### config.mk
export PLATFORM = asap7
export DESIGN_NAME = riego_multicanal_flat
export DESIGN_NICKNAME = d
export VERILOG_FILES = /design/src/rtl/riego_multicanal_if.sv /design/src/rtl/riego_multicanal.sv /design/src/flat_wrapper.sv
export SDC_FILE = /design/constraint.sdc
export NUM_CORES = 1
export LEC_CHECK = 0
export BUFFER_PORTS_ARGS = -buffer_cell BUFx2_ASAP7_75t_R
export CAP_MARGIN = 20
export CORE_MARGIN = 1.2
export CORE_UTILIZATION = 63
export CORNER = TC
export DETAILED_ROUTE_END_ITERATION = 6
export HOLD_SLACK_MARGIN = 15.0
export PLACE_DENSITY = 0.87
export SETUP_SLACK_MARGIN = 2.0
export SYNTH_ARGS = -nofsm -noshare
export SYNTH_HDL_FRONTEND = slang
export SYNTH_SLANG_ARGS = --single-unit
### constraint.sdc
# times in ps, capacitances in fF
create_clock -name clk -period 1300 [get_ports clk]
set_clock_uncertainty 20 [all_clocks]
set_input_delay 130 -clock clk [delete_from_list [all_inputs] [get_ports clk]]
set_output_delay 130 -clock clk [all_outputs]
set_load 1 [all_outputs]
### src/rtl/riego_multicanal_if.sv
// Signal bundle between the humidity decoder / control side and the multichannel irrigation scheduler.
// hum_valid is a one-cycle strobe with no ready: the scheduler accepts every sample in the cycle it is valid.
interface riego_multicanal_if #(
  parameter int N_CH  = 4,
  parameter int HUM_W = 12
);
  localparam int CW = $clog2(N_CH);

  logic                   en;
  logic                   hum_valid;
  logic [CW-1:0]          hum_ch;
  logic [HUM_W-1:0]       humedad;
  logic [N_CH*HUM_W-1:0]  umbrales;
  logic [N_CH-1:0]        mod_presente;
  logic [N_CH-1:0]        alarma_clr;
  logic [N_CH-1:0]        bomba;
  logic                   regar_any;
  logic [N_CH-1:0]        alarma;
  logic [CW-1:0]          ch_activo;
  logic [1:0]             dbg_state;
  logic [N_CH-1:0]        dbg_need;

  modport master (
    output en, hum_valid, hum_ch, humedad, umbrales, mod_presente, alarma_clr,
    input  bomba, regar_any, alarma, ch_activo, dbg_state, dbg_need
  );

  modport slave (
    input  en, hum_valid, hum_ch, humedad, umbrales, mod_presente, alarma_clr,
    output bomba, regar_any, alarma, ch_activo, dbg_state, dbg_need
  );
endinterface

### src/rtl/riego_multicanal.sv
// N-channel irrigation scheduler: per-channel need flags with hysteresis, round-robin single pump grant,
// watering timeout with sticky alarm and a fixed pause after every grant.
module riego_multicanal #(
  parameter int N_CH        = 4,
  parameter int HUM_W       = 12,
  parameter int HIST        = 64,
  parameter int TICK_DIV    = 50000000,
  parameter int MAX_RIEGO_S = 30,
  parameter int MIN_PAUSA_S = 10
) (
  input  logic             clk,
  input  logic             rst_n,
  riego_multicanal_if.slave bus
);
  localparam int CW   = $clog2(N_CH);
  localparam int PW   = (TICK_DIV > 1) ? $clog2(TICK_DIV) : 1;
  localparam int SMAX = (MAX_RIEGO_S > MIN_PAUSA_S) ? MAX_RIEGO_S : MIN_PAUSA_S;
  localparam int SW   = $clog2(SMAX + 1);
  localparam int HW1  = HUM_W + 1;

  typedef enum logic [1:0] {
    S_IDLE    = 2'd0,
    S_SELECT  = 2'd1,
    S_REGANDO = 2'd2,
    S_PAUSA   = 2'd3
  } state_t;

  state_t          state_q, state_d;
  logic [CW-1:0]   ch_activo_q, ch_activo_d;
  logic [N_CH-1:0] need_q, need_d;
  logic [N_CH-1:0] alarma_q, alarma_d;
  logic [N_CH-1:0] bomba_q, bomba_d;
  logic            regar_any_q, regar_any_d;
  logic [PW-1:0]   presc_q, presc_d;
  logic [SW-1:0]   seg_q, seg_d;

  logic [N_CH-1:0] elig;
  logic [N_CH-1:0] alarm_set;
  logic [CW-1:0]   pick;
  logic            found;
  logic            hum_ok;
  logic            tick_s;
  logic            timeout;
  logic            pause_done;
  logic [HUM_W-1:0] clr_thr [N_CH];

  // Clear level is threshold + HIST, saturated to the largest representable sample.
  for (genvar g = 0; g < N_CH; g++) begin : g_thr
    logic [HW1-1:0] sum;
    assign sum        = {1'b0, bus.umbrales[g*HUM_W +: HUM_W]} + HW1'(HIST);
    assign clr_thr[g] = sum[HUM_W] ? {HUM_W{1'b1}} : sum[HUM_W-1:0];
  end

  assign hum_ok = (int'(bus.hum_ch) < N_CH);

  always_comb begin
    need_d = need_q;
    if (bus.hum_valid && hum_ok) begin
      for (int i = 0; i < N_CH; i++) begin
        if (bus.hum_ch == CW'(i)) begin
          if (bus.humedad < bus.umbrales[i*HUM_W +: HUM_W]) begin
            need_d[i] = 1'b1;
          end else if (bus.humedad >= clr_thr[i]) begin
            need_d[i] = 1'b0;
          end
        end
      end
    end
  end

  assign elig = need_q & bus.mod_presente & ~alarma_q;

  // Search starts just after the last granted channel, so the last granted one is tried last.
  always_comb begin
    logic [CW-1:0] idx;
    pick  = ch_activo_q;
    found = 1'b0;
    idx   = '0;
    for (int k = N_CH; k >= 1; k--) begin
      idx = CW'((int'(ch_activo_q) + k) % N_CH);
      if (elig[idx]) begin
        pick  = idx;
        found = 1'b1;
      end
    end
  end

  assign tick_s     = (presc_q == PW'(TICK_DIV - 1));
  assign timeout    = (state_q == S_REGANDO) && tick_s && (seg_q == SW'(MAX_RIEGO_S - 1));
  assign pause_done = (state_q == S_PAUSA) && tick_s && (seg_q == SW'(MIN_PAUSA_S - 1));

  always_ff @(posedge clk or negedge rst_n) begin
    if (!rst_n) begin
      state_q     <= S_IDLE;
      ch_activo_q <= CW'(N_CH - 1);
      need_q      <= '0;
      alarma_q    <= '0;
      bomba_q     <= '0;
      regar_any_q <= 1'b0;
      presc_q     <= '0;
      seg_q       <= '0;
    end else begin
      state_q     <= state_d;
      ch_activo_q <= ch_activo_d;
      need_q      <= need_d;
      alarma_q    <= alarma_d;
      bomba_q     <= bomba_d;
      regar_any_q <= regar_any_d;
      presc_q     <= presc_d;
      seg_q       <= seg_d;
    end
  end

  always_comb begin
    state_d     = state_q;
    ch_activo_d = ch_activo_q;
    alarm_set   = '0;
    if (!bus.en) begin
      state_d = S_IDLE;
    end else begin
      case (state_q)
        S_IDLE: begin
          if (|elig) state_d = S_SELECT;
        end
        S_SELECT: begin
          if (found) begin
            ch_activo_d = pick;
            state_d     = S_REGANDO;
          end else begin
            state_d = S_IDLE;
          end
        end
        S_REGANDO: begin
          if (!need_q[ch_activo_q] || !bus.mod_presente[ch_activo_q] || timeout) begin
            state_d = S_PAUSA;
          end
          // A need cleared before or at the timeout edge means the plant was served: no alarm.
          if (timeout && need_q[ch_activo_q] && need_d[ch_activo_q] && bus.mod_presente[ch_activo_q]) begin
            alarm_set[ch_activo_q] = 1'b1;
          end
        end
        S_PAUSA: begin
          if (pause_done) state_d = S_IDLE;
        end
        default: state_d = S_IDLE;
      endcase
    end
  end

  assign alarma_d = (alarma_q & ~bus.alarma_clr) | alarm_set;

  always_comb begin
    presc_d = presc_q;
    seg_d   = seg_q;
    if ((state_d != state_q) || !((state_q == S_REGANDO) || (state_q == S_PAUSA))) begin
      presc_d = '0;
      seg_d   = '0;
    end else if (tick_s) begin
      presc_d = '0;
      if (seg_q != SW'(SMAX)) seg_d = seg_q + SW'(1);
    end else begin
      presc_d = presc_q + PW'(1);
    end
  end

  always_comb begin
    bomba_d     = '0;
    regar_any_d = 1'b0;
    if (state_d == S_REGANDO) begin
      bomba_d     = {{(N_CH-1){1'b0}}, 1'b1} << ch_activo_d;
      regar_any_d = 1'b1;
    end
  end

  assign bus.bomba     = bomba_q;
  assign bus.regar_any = regar_any_q;
  assign bus.alarma    = alarma_q;
  assign bus.ch_activo = ch_activo_q;
  assign bus.dbg_state = state_q;
  assign bus.dbg_need  = need_q;
endmodule

### src/flat_wrapper.sv
// flat-port wrapper written by rule: the top's interface ports become plain ports
module riego_multicanal_flat 
#(
  parameter int N_CH        = 4,
  parameter int HUM_W       = 12,
  parameter int HIST        = 64,
  parameter int TICK_DIV    = 50000000,
  parameter int MAX_RIEGO_S = 30,
  parameter int MIN_PAUSA_S = 10
)
  (clk, rst_n, bus_en, bus_hum_valid, bus_hum_ch, bus_humedad, bus_umbrales, bus_mod_presente, bus_alarma_clr, bus_bomba, bus_regar_any, bus_alarma, bus_ch_activo, bus_dbg_state, bus_dbg_need);
  riego_multicanal_if #(.N_CH(N_CH), .HUM_W(HUM_W)) bus_i ();
  input  logic clk;
  input  logic rst_n;
  input wire logic [$bits(bus_i.en)-1:0] bus_en;
  input wire logic [$bits(bus_i.hum_valid)-1:0] bus_hum_valid;
  input wire logic [$bits(bus_i.hum_ch)-1:0] bus_hum_ch;
  input wire logic [$bits(bus_i.humedad)-1:0] bus_humedad;
  input wire logic [$bits(bus_i.umbrales)-1:0] bus_umbrales;
  input wire logic [$bits(bus_i.mod_presente)-1:0] bus_mod_presente;
  input wire logic [$bits(bus_i.alarma_clr)-1:0] bus_alarma_clr;
  output wire logic [$bits(bus_i.bomba)-1:0] bus_bomba;
  output wire logic [$bits(bus_i.regar_any)-1:0] bus_regar_any;
  output wire logic [$bits(bus_i.alarma)-1:0] bus_alarma;
  output wire logic [$bits(bus_i.ch_activo)-1:0] bus_ch_activo;
  output wire logic [$bits(bus_i.dbg_state)-1:0] bus_dbg_state;
  output wire logic [$bits(bus_i.dbg_need)-1:0] bus_dbg_need;
  assign bus_i.en = bus_en;
  assign bus_i.hum_valid = bus_hum_valid;
  assign bus_i.hum_ch = bus_hum_ch;
  assign bus_i.humedad = bus_humedad;
  assign bus_i.umbrales = bus_umbrales;
  assign bus_i.mod_presente = bus_mod_presente;
  assign bus_i.alarma_clr = bus_alarma_clr;
  assign bus_bomba = bus_i.bomba;
  assign bus_regar_any = bus_i.regar_any;
  assign bus_alarma = bus_i.alarma;
  assign bus_ch_activo = bus_i.ch_activo;
  assign bus_dbg_state = bus_i.dbg_state;
  assign bus_dbg_need = bus_i.dbg_need;
  riego_multicanal #(.N_CH(N_CH), .HUM_W(HUM_W), .HIST(HIST), .TICK_DIV(TICK_DIV), .MAX_RIEGO_S(MAX_RIEGO_S), .MIN_PAUSA_S(MIN_PAUSA_S)) u_core (.clk(clk), .rst_n(rst_n), .bus(bus_i));
endmodule
======== Yosys cells after proc, flatten, opt, wreduce, memory -nomap -nowiden ========
Index checks and enable logic that the tools add are counted.
word-level totals
  register bits after elaboration ......... 48
  input bits .............................. 74
  output and inout port bits .............. 17
  logic and storage cells ................. 132
cells by class
  add/subtract/negate cells ............... 10
  order comparisons ....................... 14
  equality and inequality tests ........... 12
  shift-type cells ........................ 1
  multiplexer cells ....................... 60
  bitwise logic cells ..................... 6
  reduce and logical (&&, ||, !) cells .... 21
operator list
  operator               number
  $add 12x7->13 const B  4
  $mux 26                2
  $ge 12x12->1           4
  $lt 12x12->1           4
  $mux 12                4
  $add 26x1->26 const B  1
  $eq 26x26->1 const B   1
  $mux 1                 25
  $mux 2                 12
  $mux 4                 5
  $lt 2x3->1 const B     5
  $mux 5                 3
  $bmux 1 s2             7
  $and 4x4->4            3
  $eq 2x2->1 const B     5
  $logic_and 1x1->1      8
  $not 4->4              2
  $pmux 2 s4             1
  $add 5x1->5 const B    1
  $eq 5x4->1 const B     1
  $eq 5x5->1 const B     1
  $ne 5x5->1 const B     1
  $add 2x1->2 const B    2
  $add 2x2->2 const B    2
  other kinds (12)       20

======== Longest topological paths before layout ========
Gate-level depths: netlist of the first run.
  word-level depth ........................ 15
  depth in mapped cells ................... 12
  depth with buffers taken out ............ 9

======== Worst setup path after synthesis of the first run ========
Ideal clock, no wire load.
  kind .................................... reg-to-reg
  start point ............................. register u_core.presc_q[0]
  end point ............................... register u_core.presc_q[23]
  library setup time ...................... 21.1 ps
  data arrival time ....................... 446.9 ps
  required time ........................... 1258.9 ps
  slack ................................... 811.9 ps
  stages on the path, launching flop included .. 10
  path buffers ............................ 0
  period minus slack after synthesis ...... 488.1 ps
  cell sequence ........................... DFFASRHQNx1 OR5x1 OR5x1 OR5x1 OR2x2 OR3x1 OR3x1 OR3x1 NAND2x1 AND3x1
on the way
  cells in the longest elaborated chain, start to end .. 10
  elaborated cells between the ends (all ways) .. 15
  those cells by class .................... add/sub: 1; eq/ne: 2; mux: 6; reduce/logical: 6
RTL lines
  what                             RTL line                 text
  start, declared                  riego_multicanal.sv:34   logic [PW-1:0] presc_q, presc_d;
  start signal, assigned           riego_multicanal.sv:109  presc_q <= presc_d;
  $eq 26x26->1                     riego_multicanal.sv:88   assign tick_s = (presc_q == PW'(TICK_DIV - 1));
  $logic_and 1x1->1 (2 in series)  riego_multicanal.sv:89   assign timeout = (state_q == S_REGANDO) && tick_s && (seg_q == SW'(MAX_RIEGO_S - 1));
  $logic_or 1x1->1                 riego_multicanal.sv:134  if (!need_q[ch_activo_q] || !bus.mod_presente[ch_activo_q] || timeout) begin
  $mux 2                           riego_multicanal.sv:134
  $pmux 2 s4                       riego_multicanal.sv:121  case (state_q)
  $mux 2                           riego_multicanal.sv:118  if (!bus.en) begin
  $ne 2x2->1                       riego_multicanal.sv:155  if ((state_d != state_q) || !((state_q == S_REGANDO) || (state_q == S_PAUSA))) begin
  $logic_or 1x1->1                 riego_multicanal.sv:155
  $mux 26 *                        riego_multicanal.sv:155
  named net u_core.presc_d[23]     riego_multicanal.sv:34
The timed path passes the listed nets; every way through them passes the cells marked *.
A chain may end at the register's enable or synchronous reset.

======== Final worst setup path of the first run ========
Same ends and word-level chain as after synthesis.

==> metrics, run 1 <==
status=completed; r2r startpoint=u_core.presc_q[0]$_DFF_PN0_; starting density of the core=0.650; Final Hold Fails=0; cell class contributing the biggest share of worst-path delay=simple AND/OR/NAND/NOR gates; CP required=1323 ps; PwrDens=1420 nW/um^2; Longest Clk Path Bufs=2; CTS tree=built; CP arrival=541 ps; CP cell instances=OR5x1, OR5x1, OR5x1, OR2x2, OR3x1, OR3x1, OR3x1, NAND2x1, AND3x1; fillers=600; asr flop ratio synth=1.00; CP Capture Type=flip-flop; grt peak-use layer=M3; remaining global-route overflow=0; Syn Area/Cell=0.119 um^2; unrepaired setup endpoints after global routing=false; P&R area growth vs syn=13.3%; CTS Buf Count=5; DP Wirelength=1.18 mm; Post-Syn Area=69.9 um^2; Slew @ Worst Pin=207 ps; post-route cell area=79.2 um^2; port buffer count=90; Final Cycle Share=0.399; CP endpoint=u_core.presc_q[23]$_DFF_PN0_; global-route wire length before repair=2.41 mm; via count=5825; post-route antenna net violation count=0; Placement Setup Slack=793 ps; CTS resizes=0; final net count=775; DRT Pass-1 Iters=4; Crit Path Category=flip-flop to flip-flop; via/cell ratio=7.49; commonest non-fill, non-tap cell in the layout=BUFx2; Overall Power=0.112 mW; Setup-failing EPs final=0; Finished Core Util=0.736; Slew Limit Fails=0; Die ar.=167 um^2; Routability Congestion=0.567; row cnt=38; Worst Path Max Fanout=5; Primary FF master, synth=DFFASRHQNx1; IR drop worst, VDD=1.14 mV; DRC violations left=0; n_diodes=0; Sequential Power Share=0.304; Seq cells post-synth=48; sequential fraction of the synthesis area=0.260; R2R cell count=9; Placed Cells=770; WL final=1.42 mm; DIE HEIGHT=12.9 um; largest net degree at the start of global routing=49; Slew HR=0.354; GR Util M3=0.232; post-layout min period=518 ps; H-tree Lvls=2; Hold Slack=47.4 ps; Distinct cells, synth=34; Layout Cells excl Fill=778; area post-placement=78.4 um^2; Iter 0 DRT Violations=105; # Max-Cap Violations=0; Critical Path Source=u_core.presc_q[0]$_DFF_PN0_; reg2reg end=u_core.presc_q[23]$_DFF_PN0_; worst skew pair latency=59 ps; GR Layer Usage M2=0.213; # Post-CTS Setup Buffers=0; CTS Hold Bufs=0; Sw Share=0.417; P_leak=56.0 nW; area occupied by multi-input gates=46.1 um^2; critical path depth=9; clock share of power=0.189; Total GRT Usage=0.106; Core ar.=107 um^2; number of global-route vias before repair=5621; Root Buffer=BUFx2; Psw=0.0468 mW; number of I/O pins=91; synthesized instance count=588; post-route setup TNS=0 ps; slowest CP cell=DFFASRHQNx1; Routed WL per cell=1.83 um; CP max stage delay=83 ps; Worst R2R Setup Slack=782 ps; share of layout cells above drive strength 1=0.366; P_int=0.0653 mW; fmax=1.93 GHz; clock transition at the registers of the reported paths=42 ps; HP Class=flip-flop to flip-flop; CP startpoint kind=flip-flop; Syn. warnings=1; register area=18.2 um^2; Final WS setup=782 ps; highest-count cells in the layout ignoring fill and taps=95 x BUFx2, 74 x INVx1, 59 x AND3x1; Logic pwr share=0.507; die width=12.9 um; M4 capacity usage during global routing=0.0393; CTS Sinks=48; Buf+Inv Stages, Crit Path=0
[metal layers]
layer  vias up  wire length (um)
M4          49               183
M1        2280                 -
M2        3083               457
M6           0                 0
M3         413               733
M5           0                48
M7           -                 0
[worst min path at each step]
| stage | startpoint | slack, ps | cells after the start | end |
|---|---|---|---|---|
| floorplan | u_core.presc_q[4]$_DFF_PN0_ | 47 | 2 | u_core.presc_q[4]$_DFF_PN0_ |
| global placement | u_core.presc_q[4]$_DFF_PN0_ | 49 | 2 | u_core.presc_q[4]$_DFF_PN0_ |
| detailed placement | u_core.presc_q[4]$_DFF_PN0_ | 49 | 2 | u_core.presc_q[4]$_DFF_PN0_ |
| CTS | u_core.presc_q[4]$_DFF_PN0_ | 47 | 2 | u_core.presc_q[4]$_DFF_PN0_ |
| global route | u_core.presc_q[4]$_DFF_PN0_ | 51 | 2 | u_core.presc_q[4]$_DFF_PN0_ |
| finish | u_core.presc_q[4]$_DFF_PN0_ | 47 | 2 | u_core.presc_q[4]$_DFF_PN0_ |
[Yosys cell counts (15+ instances only)]
cell	instances	area, um^2
AND2x2	29	2.54
OAI21x1	15	1.75
NOR2x1	16	1.40
OR2x2	15	1.31
OR4x1	16	1.63
AND3x1	59	5.16
XNOR2x2	18	2.89
BUFx2	31	2.26
NAND2x1	33	2.89
OR3x1	33	2.89
OA211x2	19	2.22
AND4x1	15	1.53
DFFASRHQNx1	48	18.2
MAJx2	17	2.23
AO21x1	41	3.59
OA21x2	37	3.78
INVx1	74	3.24
[flip-flops by register name, indices dropped and copies added (netlist names)]
register,flops
u_core.seg_q,5
u_core.bus.regar_any,1
u_core.bus.dbg_state,2
u_core.bus.alarma,4
u_core.presc_q,26
u_core.bus.dbg_need,4
u_core.bus.bomba,4
u_core.bus.ch_activo,2
[area by class of cell]
class | instances | share of cell area
flip-flops and latches | 48 | 0.230
clock inverters | 2 | 0.00221
multi-input cells | 434 | 0.583
tie cells | 48 | 0.0265
repair buffers | 90 | 0.0829
well taps | 76 | 0.0280
clock buffers | 6 | 0.00682
inverters | 74 | 0.0409
[power by group through the flow]
stage                     combinational (mW)  clock (mW)  sequential (mW)
after floorplan                       0.0459           0           0.0338
after global placement                0.0557           0           0.0351
after detailed placement              0.0566           0           0.0352
after CTS                             0.0567      0.0213           0.0341
after global routing                  0.0598      0.0228           0.0344
final                                 0.0568      0.0212           0.0341
[cells by family after synthesis]
logic type / count (synthesis) / share of synthesized area
other: 1 / 0.000626
xor gates and xnor gates: 27 / 0.0620
buffers and inverters: 105 / 0.0787
DFF: 48 / 0.260
AOI/OAI and AO/OA: 162 / 0.267
adders and majority gates: 17 / 0.0319
and+or+nand+nor: 228 / 0.299
[worst reg2reg max path, delay by kind of cell (launching register included)]
kind	cells	stage delay, ps
AND/OR/NAND/NOR	9	400
flip-flops	1	83
(Power assumes the default switching activity.)
==> run 2: changes to the inputs <==
- CORE_UTILIZATION: 63 -> 58
- PLACE_DENSITY: 0.87 -> 0.81
- clock period: 1300 -> 491 ps (I/O delays scaled with it)
==> metrics, run 2 (synthesis results as in run 1) <==
worst skew pair latency=60 ps (was 59 ps); post-layout min period=480 ps (was 518 ps); PwrDens=3830 nW/um^2 (was 1420 nW/um^2); unrepaired setup endpoints after global routing=false (unchanged); fmax=2.08 GHz (was 1.93 GHz); HP Class=primary input to flip-flop (was flip-flop to flip-flop); remaining global-route overflow=0 (unchanged); Final Hold Fails=0 (unchanged); largest net degree at the start of global routing=49 (unchanged); n_diodes=0 (unchanged); CTS tree=built (unchanged); port buffer count=90 (unchanged); CTS Sinks=48 (unchanged); fillers=626 (was 600); Slew @ Worst Pin=209 ps (was 207 ps); # Max-Cap Violations=0 (unchanged); final net count=796 (was 775); clock transition at the registers of the reported paths=29 ps (was 42 ps); P_leak=58.7 nW (was 56.0 nW); P&R area growth vs syn=16.0% (was 13.3%); row cnt=40 (was 38); post-route cell area=81.1 um^2 (was 79.2 um^2); Iter 0 DRT Violations=71 (was 105); share of layout cells above drive strength 1=0.385 (was 0.366); Sw Share=0.407 (was 0.417); Die ar.=179 um^2 (was 167 um^2); Finished Core Util=0.688 (was 0.736); Biggest register=u_core.presc_q (unchanged); commonest non-fill, non-tap cell in the layout=BUFx2 (unchanged); Total GRT Usage=0.0988 (was 0.106); Routability Congestion=0.576 (was 0.567); Psw=0.126 mW (was 0.0468 mW); Longest Clk Path Bufs=2 (unchanged); H-tree Lvls=2 (unchanged); Slew Limit Fails=0 (unchanged); DP Wirelength=1.19 mm (was 1.18 mm); post-route setup TNS=0 ps (unchanged); number of global-route vias before repair=5493 (was 5621); post-route antenna net violation count=0 (unchanged); status=completed (unchanged); via count=5923 (was 5825); CP required=512 ps (was 1323 ps); DRT Pass-1 Iters=4 (unchanged); starting density of the core=0.593 (was 0.650); P_int=0.184 mW (was 0.0653 mW); CP startpoint kind=flip-flop (unchanged); Slew HR=0.348 (was 0.354); CP Capture Type=flip-flop (unchanged); Routed WL per cell=1.82 um (was 1.83 um); via/cell ratio=7.38 (was 7.49); CTS Buf Count=5 (unchanged); Final Cycle Share=0.977 (was 0.399); global-route wire length before repair=2.43 mm (was 2.41 mm); CP arrival=501 ps (was 541 ps); DIE HEIGHT=13.4 um (was 12.9 um); Crit Path Category=flip-flop to flip-flop (unchanged); Sequential Power Share=0.293 (was 0.304); M4 routed WL=199 um (was 183 um); WL final=1.46 mm (was 1.42 mm); Core ar.=118 um^2 (was 107 um^2); clock share of power=0.209 (was 0.189); Top Registers=u_core.presc_q x26, u_core.seg_q x5 (unchanged); Logic pwr share=0.498 (was 0.507); Root Buffer=BUFx4 (was BUFx2); number of I/O pins=91 (unchanged); routed wl M3=703 um (was 733 um); Setup-failing EPs final=0 (unchanged); die width=13.4 um (was 12.9 um); highest-count cells in the layout ignoring fill and taps=103 x BUFx2, 74 x INVx1, 59 x AND3x1 (was 95 x BUFx2, 74 x INVx1, 59 x AND3x1); DRC violations left=0 (unchanged); area post-placement=79.2 um^2 (was 78.4 um^2); IR drop worst, VDD=3.88 mV (was 1.14 mV); Largest register FFs=26 (unchanged); Worst Path Max Fanout=5 (unchanged); Routed M2 length=508 um (was 457 um)
==> run 2: final cells by class <==
class                      instances  area, um^2  share of cell area
inverter                          74        3.24              0.0399
sequential                        48        18.2               0.224
clock buffer                       6       0.685             0.00845
timing repair buffer             111        8.21               0.101
tap                               80        2.33              0.0288
clock inverter                     2       0.175             0.00216
multi-input combinational        434        46.1               0.569
tie                               48        2.10              0.0259
==> run 2: worst paths after layout <==
path,cells after the start,end,from,slack (ps)
max reg2reg,9,u_core.presc_q[23]$_DFF_PN0_,u_core.presc_q[0]$_DFF_PN0_,11
min reg2reg,2,u_core.presc_q[4]$_DFF_PN0_,u_core.presc_q[4]$_DFF_PN0_,50
max,9,u_core.presc_q[23]$_DFF_PN0_,u_core.presc_q[0]$_DFF_PN0_,11
min in group asynchronous,2,u_core.presc_q[22]$_DFF_PN0_,rst_n,22
max in group asynchronous,2,u_core.bus.ch_activo[0]$_DFF_PN1_,rst_n,336
min,3,u_core.bus.dbg_need[1]$_DFF_PN0_,bus_hum_valid,21
==> run 2: through the flow <==
stage / cells / worst slack (ps) / power [mW] / hold WS [ps]
final: 803 / 11.1 / 0.310 / 20.6
after global routing: 803 / 2.21 / 0.323 / 18.7
after CTS: 802 / 10.9 / 0.310 / 19.1
after detailed placement: 781 / 14.2 / 0.245 / 51.4
after global placement: 781 / 21.7 / 0.243 / 49.8
after floorplan: 635 / 2.91 / 0.211 / 2.43
==> run 2: power groups by stage <==
stage               combinational, mW  clock [mW]  sequential (mW)
global route                    0.162      0.0692           0.0913
detailed placement              0.152           0           0.0931
CTS                             0.154      0.0657           0.0907
finish                          0.154      0.0649           0.0909
floorplan                       0.121           0           0.0895
global placement                0.150           0           0.0930
==> run 2: critical path, cell delays in order (launching register included) <==
cell and delay (ps):
DFFASRHQNx1 65, OR5x1 65, OR5x1 56, OR5x1 58
OR2x2 34, OR3x1 43, OR3x1 44, OR3x1 38
NAND2x1 13, AND3x1 25
==> run 2: layer usage <==
metal / GRT usage / share of wire / vias to the layer above
M7: 0 / 0 / -
M6: 0 / 0 / 0
M5: 0.0275 / 0.032 / 0
M4: 0.0305 / 0.14 / 34
M3: 0.195 / 0.48 / 401
M2: 0.230 / 0.35 / 3166
M1: - / - / 2322
==> run 2: repair_timing <==
action / in CTS / in global routing
gates resized for setup: 0 / 0
setup buffers: 0 / 1
hold buffers: 13 / 0
endpoints found under the hold margin: 54 / 0
setup endpoints to repair: 0 / 1
==> run 3: changes to the inputs <==
- GPL_ROUTABILITY_DRIVEN: not set -> 0
- REMOVE_ABC_BUFFERS: not set -> 1
==> metrics, run 3 (synthesis results as in run 1) <==
CP arrival=494 ps (was 501 ps); global-route wire length before repair=2.39 mm (was 2.43 mm); die width=13.4 um (unchanged); Finished Core Util=0.691 (was 0.688); WL final=1.48 mm (was 1.46 mm); via/cell ratio=7.29 (was 7.38); Hold Slack=16.5 ps (was 20.6 ps); Slew HR=0.654 (was 0.348); P_leak=59.0 nW (was 58.7 nW); CTS Buf Count=5 (unchanged); Placement Setup Slack=25.4 ps (was 14.2 ps); largest net degree at the start of global routing=25 (was 49); CTS tree=built (unchanged); clock transition at the registers of the reported paths=28 ps (was 29 ps); area occupied by multi-input gates=46.1 um^2 (unchanged); starting density of the core=0.593 (unchanged); PwrDens=3920 nW/um^2 (was 3830 nW/um^2); Root Buffer=BUFx4 (unchanged); Slew @ Worst Pin=111 ps (was 209 ps); Final Cycle Share=0.958 (was 0.977); Slew Limit Fails=0 (unchanged); Total GRT Usage=0.0979 (was 0.0988); hold depth=3 (unchanged); Core ar.=118 um^2 (unchanged); CTS resizes=0 (unchanged); CP Capture Type=flip-flop (unchanged); Biggest register=u_core.presc_q (unchanged); Critical Path Source=u_core.presc_q[2]$_DFF_PN0_ (was u_core.presc_q[0]$_DFF_PN0_); Hold Path Origin=bus_hum_valid (unchanged); highest-count cells in the layout ignoring fill and taps=105 x BUFx2, 74 x INVx1, 59 x AND3x1 (was 103 x BUFx2, 74 x INVx1, 59 x AND3x1); Iter 0 DRT Violations=78 (was 71); unrepaired setup endpoints after global routing=false (unchanged); worst skew pair latency=59 ps (was 60 ps); r2r startpoint=u_core.presc_q[2]$_DFF_PN0_ (was u_core.presc_q[0]$_DFF_PN0_); status=completed (unchanged); Longest Clk Path Bufs=2 (unchanged); post-route setup TNS=0 ps (unchanged); reg2reg end=u_core.presc_q[23]$_DFF_PN0_ (unchanged); Final WS setup=20.5 ps (was 11.1 ps); DP Wirelength=1.20 mm (was 1.19 mm); final net count=798 (was 796); commonest non-fill, non-tap cell in the layout=BUFx2 (unchanged); post-route antenna net violation count=0 (unchanged); number of I/O pins=91 (unchanged); fmax=2.13 GHz (was 2.08 GHz); Crit Path Category=flip-flop to flip-flop (unchanged); Hold Path End=u_core.bus.dbg_need[2]$_DFF_PN0_ (was u_core.bus.dbg_need[1]$_DFF_PN0_); post-layout min period=470 ps (was 480 ps); P&R area growth vs syn=16.4% (was 16.0%); remaining global-route overflow=0 (unchanged); Largest register FFs=26 (unchanged); IR drop worst, VDD=4.46 mV (was 3.88 mV); Die ar.=179 um^2 (unchanged); DRC violations left=0 (unchanged); number of global-route vias before repair=5422 (was 5493); H-tree Lvls=2 (unchanged); CTS Sinks=48 (unchanged); Worst Path Max Fanout=5 (unchanged); HP Class=primary input to flip-flop (unchanged); CP required=514 ps (was 512 ps); # Post-CTS Setup Buffers=0 (unchanged); Setup-failing EPs final=0 (unchanged); share of layout cells above drive strength 1=0.386 (was 0.385); register area=18.2 um^2 (unchanged); # Max-Cap Violations=0 (unchanged); CP startpoint kind=flip-flop (unchanged); Worst R2R Setup Slack=21 ps (was 11 ps); port buffer count=90 (unchanged); via count=5866 (was 5923); Final Hold Fails=0 (unchanged); Routed WL per cell=1.83 um (was 1.82 um); fillers=640 (was 626); Top Registers=u_core.presc_q x26, u_core.seg_q x5 (unchanged); n_diodes=0 (unchanged); DIE HEIGHT=13.4 um (unchanged); DRT Pass-1 Iters=3 (was 4); row cnt=40 (unchanged); R2R cell count=9 (unchanged)
==> run 3: changes by cell type in the layout (fill, tap and decap cells not counted) <==
| cell | change |
|---|---|
| BUFx10 | +1 |
| BUFx2 | +2 |
| INVx4 | -2 |
| INVx6 | +1 |
==> run 3: worst max-delay path by stage <==
| stage | to | slack (ps) | cells after the start |
|---|---|---|---|
| 6_report | u_core.presc_q[23]$_DFF_PN0_ | 21 | 9 |
| 5_1_grt | u_core.presc_q[23]$_DFF_PN0_ | 13 | 9 |
| 4_1_cts | u_core.presc_q[23]$_DFF_PN0_ | 23 | 9 |
| 3_5_place_dp | u_core.presc_q[23]$_DFF_PN0_ | 25 | 9 |
| 3_3_place_gp | u_core.presc_q[23]$_DFF_PN0_ | 31 | 9 |
| 2_1_floorplan | u_core.presc_q[23]$_DFF_PN0_ | 3 | 9 |
==> run 3: stage by stage <==
| stage | std cells | instance area [um^2] | power (mW) |
|---|---|---|---|
| floorplan | 604 | 69.7 | 0.199 |
| global placement | 782 | 79.3 | 0.243 |
| detailed placement | 782 | 79.3 | 0.245 |
| CTS | 805 | 81.4 | 0.319 |
| global route | 805 | 81.4 | 0.330 |
| finish | 805 | 81.4 | 0.319 |
==> run 3: timing repair <==
action | CTS | global route
setup endpoints to repair | 0 | 0
hold endpoints to repair | 33 | 0
hold buffers | 15 | 0
==> run 3: area by class of cell <==
cell class | count | area share
clock buffers | 7 | 0.0109
clock inverters | 1 | 0.00143
inverters | 74 | 0.0398
multi-input cells | 434 | 0.567
flip-flops and latches | 48 | 0.224
well taps | 80 | 0.0287
tie cells | 48 | 0.0258
repair buffers | 113 | 0.103
==> run 3: critical path, stage by stage (launching register included) <==
cell,delay [ps]
DFFASRHQNx1,72
OR5x1,54
OR5x1,52
OR5x1,58
OR2x2,35
OR3x1,43
OR3x1,44
OR3x1,38
NAND2x1,13
AND3x1,25
==> run 3: layer usage <==
metal  track usage  vias to the layer above  routed length (um)
M1               -                     2326                   -
M3           0.209                      341                 762
M5          0.0377                        0                  75
M2           0.206                     3146                 493
M7               0                        -                   0
M4          0.0230                       53                 146
M6               0                        0                   0
==> run 3: power breakdown <==
part / internal, mW / leakage [nW] / switching, mW
clock: 0.0353 / 1.30 / 0.0383
combinational: 0.0748 / 50.6 / 0.0799
sequential: 0.0820 / 7.09 / 0.00882
total: 0.192 / 59.0 / 0.127
